==> src/rtl/ghost_pkg.sv <==
// ghost_pkg: shared constants and types for the ghost renderer.
//   - grid geometry of the blocked frame buffer (32 x 24 cells, 768 total)
//   - the 4x4 ghost sprite bitmap and a lookup helper
//   - renderer FSM states and the 2-bit pixel class
package ghost_pkg;

    localparam int GRID_W     = 32;
    localparam int GRID_H     = 24;
    localparam int BUF_SIZE   = 768;
    localparam int SPRITE_DIM = 4;

    // Sprite rows dy0..dy3 from MSB to LSB; within a row the leftmost bit is dx=0.
    localparam logic [15:0] SPRITE_BITMAP = 16'b0110_1111_1111_1010;

    typedef enum logic [1:0] {
        PX_BG   = 2'd0,
        PX_BODY = 2'd1,
        PX_EYE  = 2'd2
    } px_class_e;

    typedef enum logic [1:0] {
        ST_IDLE = 2'd0,
        ST_DRAW = 2'd1,
        ST_DONE = 2'd2
    } state_e;

    // Returns the bitmap bit for an in-sprite offset (dx, dy).
    function automatic logic sprite_bit(input logic [1:0] dx, input logic [1:0] dy);
        logic [3:0] idx;
        idx = {dy, dx};
        return SPRITE_BITMAP[4'd15 - idx];
    endfunction

endpackage

==> src/rtl/ghost_sprite_lut.sv <==
// ghost_sprite_lut: combinational pixel classifier for the ghost sprite.
// Ports:
//   dx_i       in  6  signed column offset (col - ghost_x)
//   dy_i       in  6  signed row offset    (row - ghost_y)
//   px_class_o out 2  PX_BG outside the sprite or on a clear bitmap bit,
//                     PX_EYE at (1,1)/(2,1), PX_BODY elsewhere inside
module ghost_sprite_lut
    import ghost_pkg::*;
(
    input  logic signed [5:0] dx_i,
    input  logic signed [5:0] dy_i,
    output px_class_e         px_class_o
);

    logic dx_in_s;
    logic dy_in_s;
    logic bit_s;
    logic eye_s;

    // A negative offset has the sign bit set, so only non-negative offsets below
    // the sprite size are inside. Clipping falls out of this: cells past the
    // grid edge are never visited, and no offset ever wraps.
    assign dx_in_s = !dx_i[5] && (dx_i[4:0] < 5'(SPRITE_DIM));
    assign dy_in_s = !dy_i[5] && (dy_i[4:0] < 5'(SPRITE_DIM));
    assign bit_s   = sprite_bit(dx_i[1:0], dy_i[1:0]);
    assign eye_s   = (dy_i[1:0] == 2'd1) && ((dx_i[1:0] == 2'd1) || (dx_i[1:0] == 2'd2));

    // Classify the pixel from range check, bitmap bit and eye position.
    always_comb begin
        px_class_o = PX_BG;
        if (dx_in_s && dy_in_s && bit_s) begin
            if (eye_s) begin
                px_class_o = PX_EYE;
            end else begin
                px_class_o = PX_BODY;
            end
        end else begin
            px_class_o = PX_BG;
        end
    end

endmodule

==> src/rtl/ghost_renderer.sv <==
// ghost_renderer: frame-buffer producer that sweeps all 768 blocked cells once
// per frame, writing background or a 4x4 ghost sprite latched at frame start.
// Ports:
//   clk           in  1   system clock
//   rst           in  1   synchronous active-high reset
//   hc, vc        in  10  VGA counters; frame start = rising edge of hc==0&&vc==0
//   ghost_x       in  5   sprite left column
//   ghost_y       in  5   sprite top row (>=24 is off-screen)
//   write_address out 10  buffer address {row, col}
//   write_data    out 8   colour for write_address
//   frame_done    out 1   one-cycle pulse alongside address 767
//   overrun       out 1   sticky: frame start arrived while drawing
module ghost_renderer
    import ghost_pkg::*;
#(
    parameter logic [7:0] BG_COLOR    = 8'h00,
    parameter logic [7:0] GHOST_COLOR = 8'hE0,
    parameter logic [7:0] EYE_COLOR   = 8'hFF
) (
    input  logic       clk,
    input  logic       rst,
    input  logic [9:0] hc,
    input  logic [9:0] vc,
    input  logic [4:0] ghost_x,
    input  logic [4:0] ghost_y,
    output logic [9:0] write_address,
    output logic [7:0] write_data,
    output logic       frame_done,
    output logic       overrun
);

    state_e      state_q, state_d;
    logic [4:0]  col_q, col_d;
    logic [4:0]  row_q, row_d;
    logic [4:0]  gx_q, gx_d;
    logic [4:0]  gy_q, gy_d;
    logic [9:0]  addr_q, addr_d;
    logic [7:0]  data_q, data_d;
    logic        done_q, done_d;
    logic        ovr_q, ovr_d;
    logic        fs_prev_q;

    logic              fs_cond_s;
    logic              fs_s;
    logic              last_cell_s;
    logic signed [5:0] dx_s;
    logic signed [5:0] dy_s;
    px_class_e         px_s;
    logic [7:0]        colour_s;

    assign fs_cond_s   = (hc == 10'd0) && (vc == 10'd0);
    assign fs_s        = fs_cond_s && !fs_prev_q;
    assign last_cell_s = ({row_q, col_q} == 10'(BUF_SIZE - 1));

    // Zero-extended difference taken in 6 bits so offsets left of / above the
    // sprite come out negative instead of wrapping to a small positive value.
    assign dx_s = {1'b0, col_q} - {1'b0, gx_q};
    assign dy_s = {1'b0, row_q} - {1'b0, gy_q};

    ghost_sprite_lut u_lut (
        .dx_i       (dx_s),
        .dy_i       (dy_s),
        .px_class_o (px_s)
    );

    // Map the pixel class onto the colour parameters.
    always_comb begin
        colour_s = BG_COLOR;
        case (px_s)
            PX_BODY: colour_s = GHOST_COLOR;
            PX_EYE:  colour_s = EYE_COLOR;
            PX_BG:   colour_s = BG_COLOR;
            default: colour_s = BG_COLOR;
        endcase
    end

    // Next-state and registered-output logic for the sweep FSM.
    always_comb begin
        state_d = state_q;
        col_d   = col_q;
        row_d   = row_q;
        gx_d    = gx_q;
        gy_d    = gy_q;
        addr_d  = addr_q;
        data_d  = data_q;
        done_d  = 1'b0;
        ovr_d   = ovr_q;
        case (state_q)
            ST_DRAW: begin
                // The cell for the current counters is written even on a
                // restart, so the buffer always sees a consistent pair.
                addr_d = {row_q, col_q};
                data_d = colour_s;
                if (fs_s) begin
                    ovr_d = 1'b1;
                    gx_d  = ghost_x;
                    gy_d  = ghost_y;
                    col_d = 5'd0;
                    row_d = 5'd0;
                end else if (last_cell_s) begin
                    done_d  = 1'b1;
                    state_d = ST_DONE;
                end else if (col_q == 5'(GRID_W - 1)) begin
                    col_d = 5'd0;
                    row_d = row_q + 5'd1;
                end else begin
                    col_d = col_q + 5'd1;
                end
            end
            ST_IDLE, ST_DONE: begin
                // Outputs keep the last pair; the buffer rewrites it harmlessly.
                if (fs_s) begin
                    gx_d    = ghost_x;
                    gy_d    = ghost_y;
                    col_d   = 5'd0;
                    row_d   = 5'd0;
                    state_d = ST_DRAW;
                end else begin
                    state_d = state_q;
                end
            end
            default: begin
                state_d = ST_IDLE;
            end
        endcase
    end

    // State, counter, latch and output registers with synchronous reset.
    always_ff @(posedge clk) begin
        if (rst) begin
            state_q   <= ST_IDLE;
            col_q     <= 5'd0;
            row_q     <= 5'd0;
            gx_q      <= 5'd0;
            gy_q      <= 5'd0;
            addr_q    <= 10'd0;
            data_q    <= BG_COLOR;
            done_q    <= 1'b0;
            ovr_q     <= 1'b0;
            fs_prev_q <= 1'b0;
        end else begin
            state_q   <= state_d;
            col_q     <= col_d;
            row_q     <= row_d;
            gx_q      <= gx_d;
            gy_q      <= gy_d;
            addr_q    <= addr_d;
            data_q    <= data_d;
            done_q    <= done_d;
            ovr_q     <= ovr_d;
            fs_prev_q <= fs_cond_s;
        end
    end

    assign write_address = addr_q;
    assign write_data    = data_q;
    assign frame_done    = done_q;
    assign overrun       = ovr_q;

endmodule

==> config.mk <==
export PLATFORM = asap7
export DESIGN_NAME = ghost_renderer
export DESIGN_NICKNAME = d
export VERILOG_FILES = /design/src/rtl/ghost_pkg.sv /design/src/rtl/ghost_sprite_lut.sv /design/src/rtl/ghost_renderer.sv
export SDC_FILE = /design/constraint.sdc
export NUM_CORES = 1
export LEC_CHECK = 0
export BUFFER_PORTS_ARGS = -buffer_cell BUFx2_ASAP7_75t_R
export CAP_MARGIN = 10
export CORE_ASPECT_RATIO = 0.5
export CORE_MARGIN = 1
export CORE_UTILIZATION = 55
export CORNER = TC
export CTS_CLUSTER_SIZE = 14
export DETAILED_ROUTE_END_ITERATION = 10
export HOLD_SLACK_MARGIN = 3.0
export PLACE_DENSITY_LB_ADDON = 0.1
export SYNTH_ARGS = -nofsm -noshare
export SYNTH_HDL_FRONTEND = slang
export SYNTH_HIERARCHICAL = 1
export SYNTH_MINIMUM_KEEP_SIZE = 0
export SYNTH_SLANG_ARGS = --single-unit
==> constraint.sdc <==
# times in ps, capacitances in fF
create_clock -name clk -period 720 [get_ports clk]
set_clock_uncertainty 20 [all_clocks]
set_input_delay 144 -clock clk [delete_from_list [all_inputs] [get_ports clk]]
set_output_delay 144 -clock clk [all_outputs]
set_load 0.5 [all_outputs]
==> results of run 1 <==
[critical path: cells and delay by family, from the launching register on]
family          cells  cell delay [ps]
flops               1               85
fa+ha+maj           3               77
xor+xnor            2               67
compound gates      2               44
simple gates        4              160
buf+inv             4               80
[path summary, 6_finish.rpt]
kind                               start            end  slack [ps]  cells past startpoint
worst max-delay path            row_q[0]  write_data[4]         172                     15
worst min-delay path             overrun        overrun          45                      2
worst max register to register  row_q[0]  write_data[4]         172                     15
worst min register to register   overrun        overrun          45                      2
[placed cells by master, fill, tap and decap left out]
cell type	count
BUFx2	56
INVx1	47
DFFHQNx1	37
OA211x2	22
OR3x1	19
NAND2x1	14
MAJx2	6
NOR2x1	6
OR4x1	6
OA21x2	6
AO22x1	6
AO21x1	6
XOR2x2	5
XNOR2x2	5
OR2x2	5
AND2x2	5
FAx1	5
OR4x2	3
OAI21x1	3
AOI21x1	3
AO32x1	3
NOR3x1	2
OR3x2	2
OA22x2	2
OR5x1	2
AND3x1	2
BUFx4f	2
INVx2	1
NAND2x2	1
OR5x2	1
OAI22x1	1
NAND3x1	1
AO31x2	1
AOI22x1	1
AND4x1	1
BUFx10	1
AND4x2	1
[power by group through the flow]
stage / clock [W] / combinational, W / sequential (W)
2_1_floorplan: 0 / 0.00000223 / 0.0000630
3_3_place_gp: 0 / 0.00000500 / 0.0000630
3_5_place_dp: 0 / 0.00000510 / 0.0000630
4_1_cts: 0.0000386 / 0.00000511 / 0.0000603
5_1_grt: 0.0000404 / 0.00000536 / 0.0000602
6_report: 0.0000384 / 0.00000511 / 0.0000603
[cell families after synthesis]
logic type                 count (synthesis)  share of synthesized area, %
buffers and inverters                     64                          11.2
xor gates and xnor gates                  10                          5.20
AOI/OAI and AO/OA                         54                          20.6
and+or+nand+nor                           71                          22.2
adders and majority gates                 11                          5.86
DFF                                       37                          35.0
[layer usage]
| metal | vias up | GRT usage [%] |
|---|---|---|
| M3 | 136 | 15.4 |
| M7 | - | 0 |
| M1 | 906 | - |
| M2 | 1186 | 18.8 |
| M5 | 0 | 2.72 |
| M4 | 25 | 4.01 |
| M6 | 0 | 0 |
[metrics by stage]
stage                     utilization, %   power, W  area, um^2  cells
after floorplan                        -  0.0000653        30.9    247
after global placement              63.6  0.0000680        34.3    320
after detailed placement            63.6  0.0000681        34.3    320
after CTS                           65.0   0.000104        35.1    328
after global routing                65.0   0.000106        35.1    328
final                               65.0   0.000104        35.1    328
[cell type report]
cell class | instances | area (um^2) | area share [%]
clock buffer | 8 | 0.802 | 2.28
inverter | 48 | 2.11 | 6.02
multi-input combinational | 146 | 16.6 | 47.3
sequential | 37 | 10.8 | 30.7
tap | 38 | 1.11 | 3.15
timing repair buffer | 51 | 3.72 | 10.6
[registers in the layout, summed over array words and instances (netlist names)]
signal,cells
row_q,5
overrun,1
write_data,2
gx_q,5
state_q,2
gy_q,5
frame_done,1
write_address,10
col_q,5
fs_prev_q,1
==> impl_metrics.tcl, run 1 <==
set metrics [dict create \
    status "finished, final reports clean" \
    post-route-min-period_ps 548 \
    num-fill-cells 319 \
    avgViaCountPerCell 6.87 \
    wl_um 592 \
    power_switching_w 0.0000227 \
    die_y_um 7.30 \
    dpl.hpwl_um 468 \
    m3_wirelength_um 246 \
    switching_share_pct 21.9 \
    syn_nets 284 \
    wl_m2_um 249 \
    slew_headroom_pct 37.0 \
    num_io_pins 52 \
    route.top_layer_used "M5" \
    htree_levels 2 \
    netlist_area_um2 30.9 \
    end_kind "flop" \
    finalWorstSetupSlack_ps 172 \
    drt-pass1-iter-count 4 \
    cts-root-buf "BUFx2" \
    overflow 0 \
    tightest_slew_ps 202 \
    final_nets 326 \
    num_antenna_cells 0 \
    cts.sinks 37 \
    rows 19 \
    postSynthCellCount 247 \
    die_x_um 12.6 \
    yosysSeqAreaShare_pct 35.0 \
    pre_cts_slack_ps 175 \
    clock_power_share_pct 37.0 \
    synth_cell_type_count 37 \
    async_flop_share_pct 0 \
    crit_top_cell "INVx1" \
    internal-power_w 0.0000810 \
    post_cts_resized 0 \
    cp_slowest_cell "DFFHQNx1" \
    synth_top_area_cell "DFFHQNx1" \
    cts_buffer_depth 2 \
    worstPathRequired_ps 742 \
    ctsHoldBuffers 0 \
    cts_buffers 5 \
    cp.arrival_ps 571 \
    max_cap_violations 0 \
    place.gp.congestion 0.537 \
    grt_max_degree 35 \
    core_um2 54.0 \
    fmax_mhz 1820 \
    fin_crit_sh_pct 76.2 \
    gr-usage-all-layers_pct 8.32 \
    dieArea_um2 91.9 \
    grt_pass1_wl_um 983 \
    syn_avg_cell_area_um2 0.125 \
    crit_type "reg2reg" \
    post_drt_wl_per_cell_um 1.80 \
    final_hold_viol_count 0 \
    p_leak_nw 35.5 \
    tns_ps 0 \
    netlist.area_leader.share_pct 35.0 \
    rsz0062_at_grt "false" \
    drc 0 \
    min-delay-path-class "reg2reg" \
    clk_pin_slew_ps 37 \
    drtAntennaViolNets 0 \
    power_frac_comb_pct 4.9 \
    vdd_ir_drop_max_mv 1.53 \
    synthMostInstantiatedCell "INVx1" \
    tritoncts "built" \
    port_buffers 51 \
    cp_max_fo 8 \
    wl_m4_um 74 \
    maxSlewViolCount 0 \
    area_delta_synth_final_pct 13.9 \
    path_cells "INVx1 -> OR2x2 -> FAx1 -> INVx1 -> FAx1 -> INVx1 -> FAx1 -> XNOR2x2 -> XNOR2x2 -> OR4x1 -> OR5x1 -> INVx1 -> AND4x2 -> AO21x1 -> OA211x2" \
    ys_top_cells_by_count "INVx1 (47), DFFHQNx1 (37), OA211x2 (22)" \
    grt_pass1_vias 2223 \
    synthTopCellsByArea "DFFHQNx1 (35%), OA211x2 (8.3%), INVx1 (6.7%)" \
    drt_iter0_drc 47 \
    clk-insertion-delay-late_ps 55 \
    synth_ff_type "DFFHQNx1" \
    ys_ff_latch 37 \
    max_stage_delay_ps 85 \
    drive_gt1_share_pct 43.1 \
    setup_violations 0 \
    cts_setup_buffers 0 \
    vias 2253 \
    hold_ws_ps 45.3 \
    crit_path_start_kind "flop" \
    power_density_nw_per_um2 2950 \
    ys_warn_count 33 \
    p_seq_share_pct 58.1 \
    start_util_pct 57.1 \
]
Power figures use the tool's default switching activity.
==> run 2: changes to the inputs <==
--- a/config.mk
+++ b/config.mk
@@ -9,7 +9,7 @@
 export CAP_MARGIN = 10
 export CORE_ASPECT_RATIO = 0.5
 export CORE_MARGIN = 1
-export CORE_UTILIZATION = 55
+export CORE_UTILIZATION = 50
 export CORNER = TC
 export CTS_CLUSTER_SIZE = 14
 export DETAILED_ROUTE_END_ITERATION = 10
==> constraint.sdc (replaced) <==
# times in ps, capacitances in fF
create_clock -name clk -period 460 [get_ports clk]
set_clock_uncertainty 20 [all_clocks]
set_input_delay 92 -clock clk [delete_from_list [all_inputs] [get_ports clk]]
set_output_delay 92 -clock clk [all_outputs]
set_load 0.5 [all_outputs]
==> impl_metrics.tcl, run 2 (synthesis gave the netlist of run 1 again) <==
set metrics [dict create \
    status "complete, but fails checks" \
    violations "negative setup slack" \
    p_leak_nw 38.7 \
    largest_register_ffs 10 \
    tightest_slew_ps 209 \
    cts.sinks 37 \
    num_antenna_cells 0 \
    gr-usage-all-layers_pct 7.88 \
    cp_slowest_cell "DFFHQNx1" \
    tritoncts "built" \
    end_kind "flop" \
    cp.arrival_ps 507 \
    start_util_pct 51.6 \
    htree_levels 2 \
    pre_cts_slack_ps -34.4 \
    wl_um 606 \
    power_density_nw_per_um2 4440 \
    layout_common_cells "BUFx2 (51), INVx1 (46), DFFHQNx1 (37), OA211x2 (22), OR3x1 (19)" \
    final_common_cell "BUFx2" \
    num_io_pins 52 \
    port_buffers 51 \
    slew_headroom_pct 34.8 \
    hold_ws_ps 44.0 \
    vdd_ir_drop_max_mv 2.51 \
    finalWorstSetupSlack_ps -22.0 \
    ctsHoldBuffers 0 \
    cts-root-buf "BUFx4" \
    cts_buffers 5 \
    clk-insertion-delay-late_ps 55 \
    crit_path_start_kind "flop" \
    fin_crit_sh_pct 105 \
    crit_type "reg2reg" \
    drt-pass1-iter-count 2 \
    fmax_mhz 2070 \
    m3_wirelength_um 251 \
    grt_max_degree 35 \
    post_drt_wl_per_cell_um 1.77 \
    worstPathRequired_ps 485 \
    setup_violations 2 \
    post-route-min-period_ps 482 \
    place.gp.congestion 0.544 \
    final_nets 341 \
    max_cap_violations 0 \
    wl_m2_um 263 \
    maxSlewViolCount 0 \
    r2r_setup_slack_ps -22 \
    path_buf_inv 4 \
    rsz0062_at_grt "true" \
    overflow 0 \
    drtAntennaViolNets 0 \
    area_delta_synth_final_pct 18.1 \
    die_x_um 13.1 \
    drc 0 \
    final_hold_viol_count 0 \
    clk_pin_slew_ps 21 \
    vias 2313 \
    avgViaCountPerCell 6.74 \
    drive_gt1_share_pct 45.9 \
    min-delay-path-class "in2reg" \
    rows 20 \
    wl_m4_um 73 \
    grt_pass1_vias 2162 \
    cp_max_fo 2 \
    max_stage_delay_ps 59 \
    core_um2 59.8 \
    grt_pass1_wl_um 1010 \
    die_y_um 7.55 \
    path_cells "INVx2 -> OR2x2 -> FAx1 -> INVx1 -> FAx1 -> INVx1 -> FAx1 -> XNOR2x2 -> XNOR2x2 -> OR4x1 -> OR5x1 -> INVx1 -> AND4x2 -> AO21x1 -> OA211x2" \
    cp_top_family "simple AND/OR/NAND/NOR gates" \
    cts_buffer_depth 2 \
    drt_iter0_drc 40 \
    dpl.hpwl_um 475 \
    dieArea_um2 99.0 \
]
## run 2: repair_timing
| action | in CTS | in global routing |
|---|---|---|
| setup buffers | 2 | 1 |
| resized for setup | 0 | 0 |
| setup endpoints to repair | 2 | 2 |
| pin swaps | 4 | 2 |
## run 2: worst paths after layout
path                  from            end  cells after the start
hold reg to reg    overrun        overrun                      2
setup reg to reg  row_q[0]  write_data[4]                     15
setup / recovery  row_q[0]  write_data[4]                     15
hold / removal         rst       col_q[0]                      2
## run 2: worst reg2reg max path: cells and delay by family, from the launching register on
kind,cells,stage delay [ps]
buffers and inverters,4,61
flip-flops,1,59
adder cells (fa/ha/maj),3,76
AND/OR/NAND/NOR,4,145
XOR/XNOR,2,68
AO/OA/AOI/OAI,2,44
## run 2: where the power goes
group            switching, W  internal (W)   total [W]  leakage [nW]
Combinational      0.00000346    0.00000454  0.00000803          29.7
Sequential     0.000000000102     0.0000946   0.0000946          8.08
Clock               0.0000301     0.0000288   0.0000590         0.904
Total               0.0000336      0.000128    0.000162          38.7
## run 2: area by class of cell
cell class,count,area [um^2]
clock buffer,6,0.714
fill,327,23.3
inverter,48,2.13
multi-input combinational,146,16.6
sequential,37,10.8
tap,40,1.17
timing repair buffer,66,5.03
## run 2: metrics by stage
| stage | TNS (ps) | utilization (%) | instance area (um^2) | total power, W | std cells |
|---|---|---|---|---|---|
| after global routing | -68.9 | 61.0 | 36.4 | 0.000165 | 343 |
| final | -42.5 | 61.0 | 36.4 | 0.000162 | 343 |
| after CTS | -44.8 | 60.8 | 36.3 | 0.000163 | 342 |
| after floorplan | -82.8 | - | 30.9 | 0.000102 | 247 |
| after detailed placement | -66.6 | 59.3 | 35.5 | 0.000107 | 334 |
| after global placement | -47.9 | 59.3 | 35.5 | 0.000107 | 334 |
## run 2: routing by layer
layer	global-route usage (%)	share of wire (%)
M2	19.6	43
M3	13.5	41
M4	3.75	12
M5	2.09	2.8
M6	0	0
M7	0	0
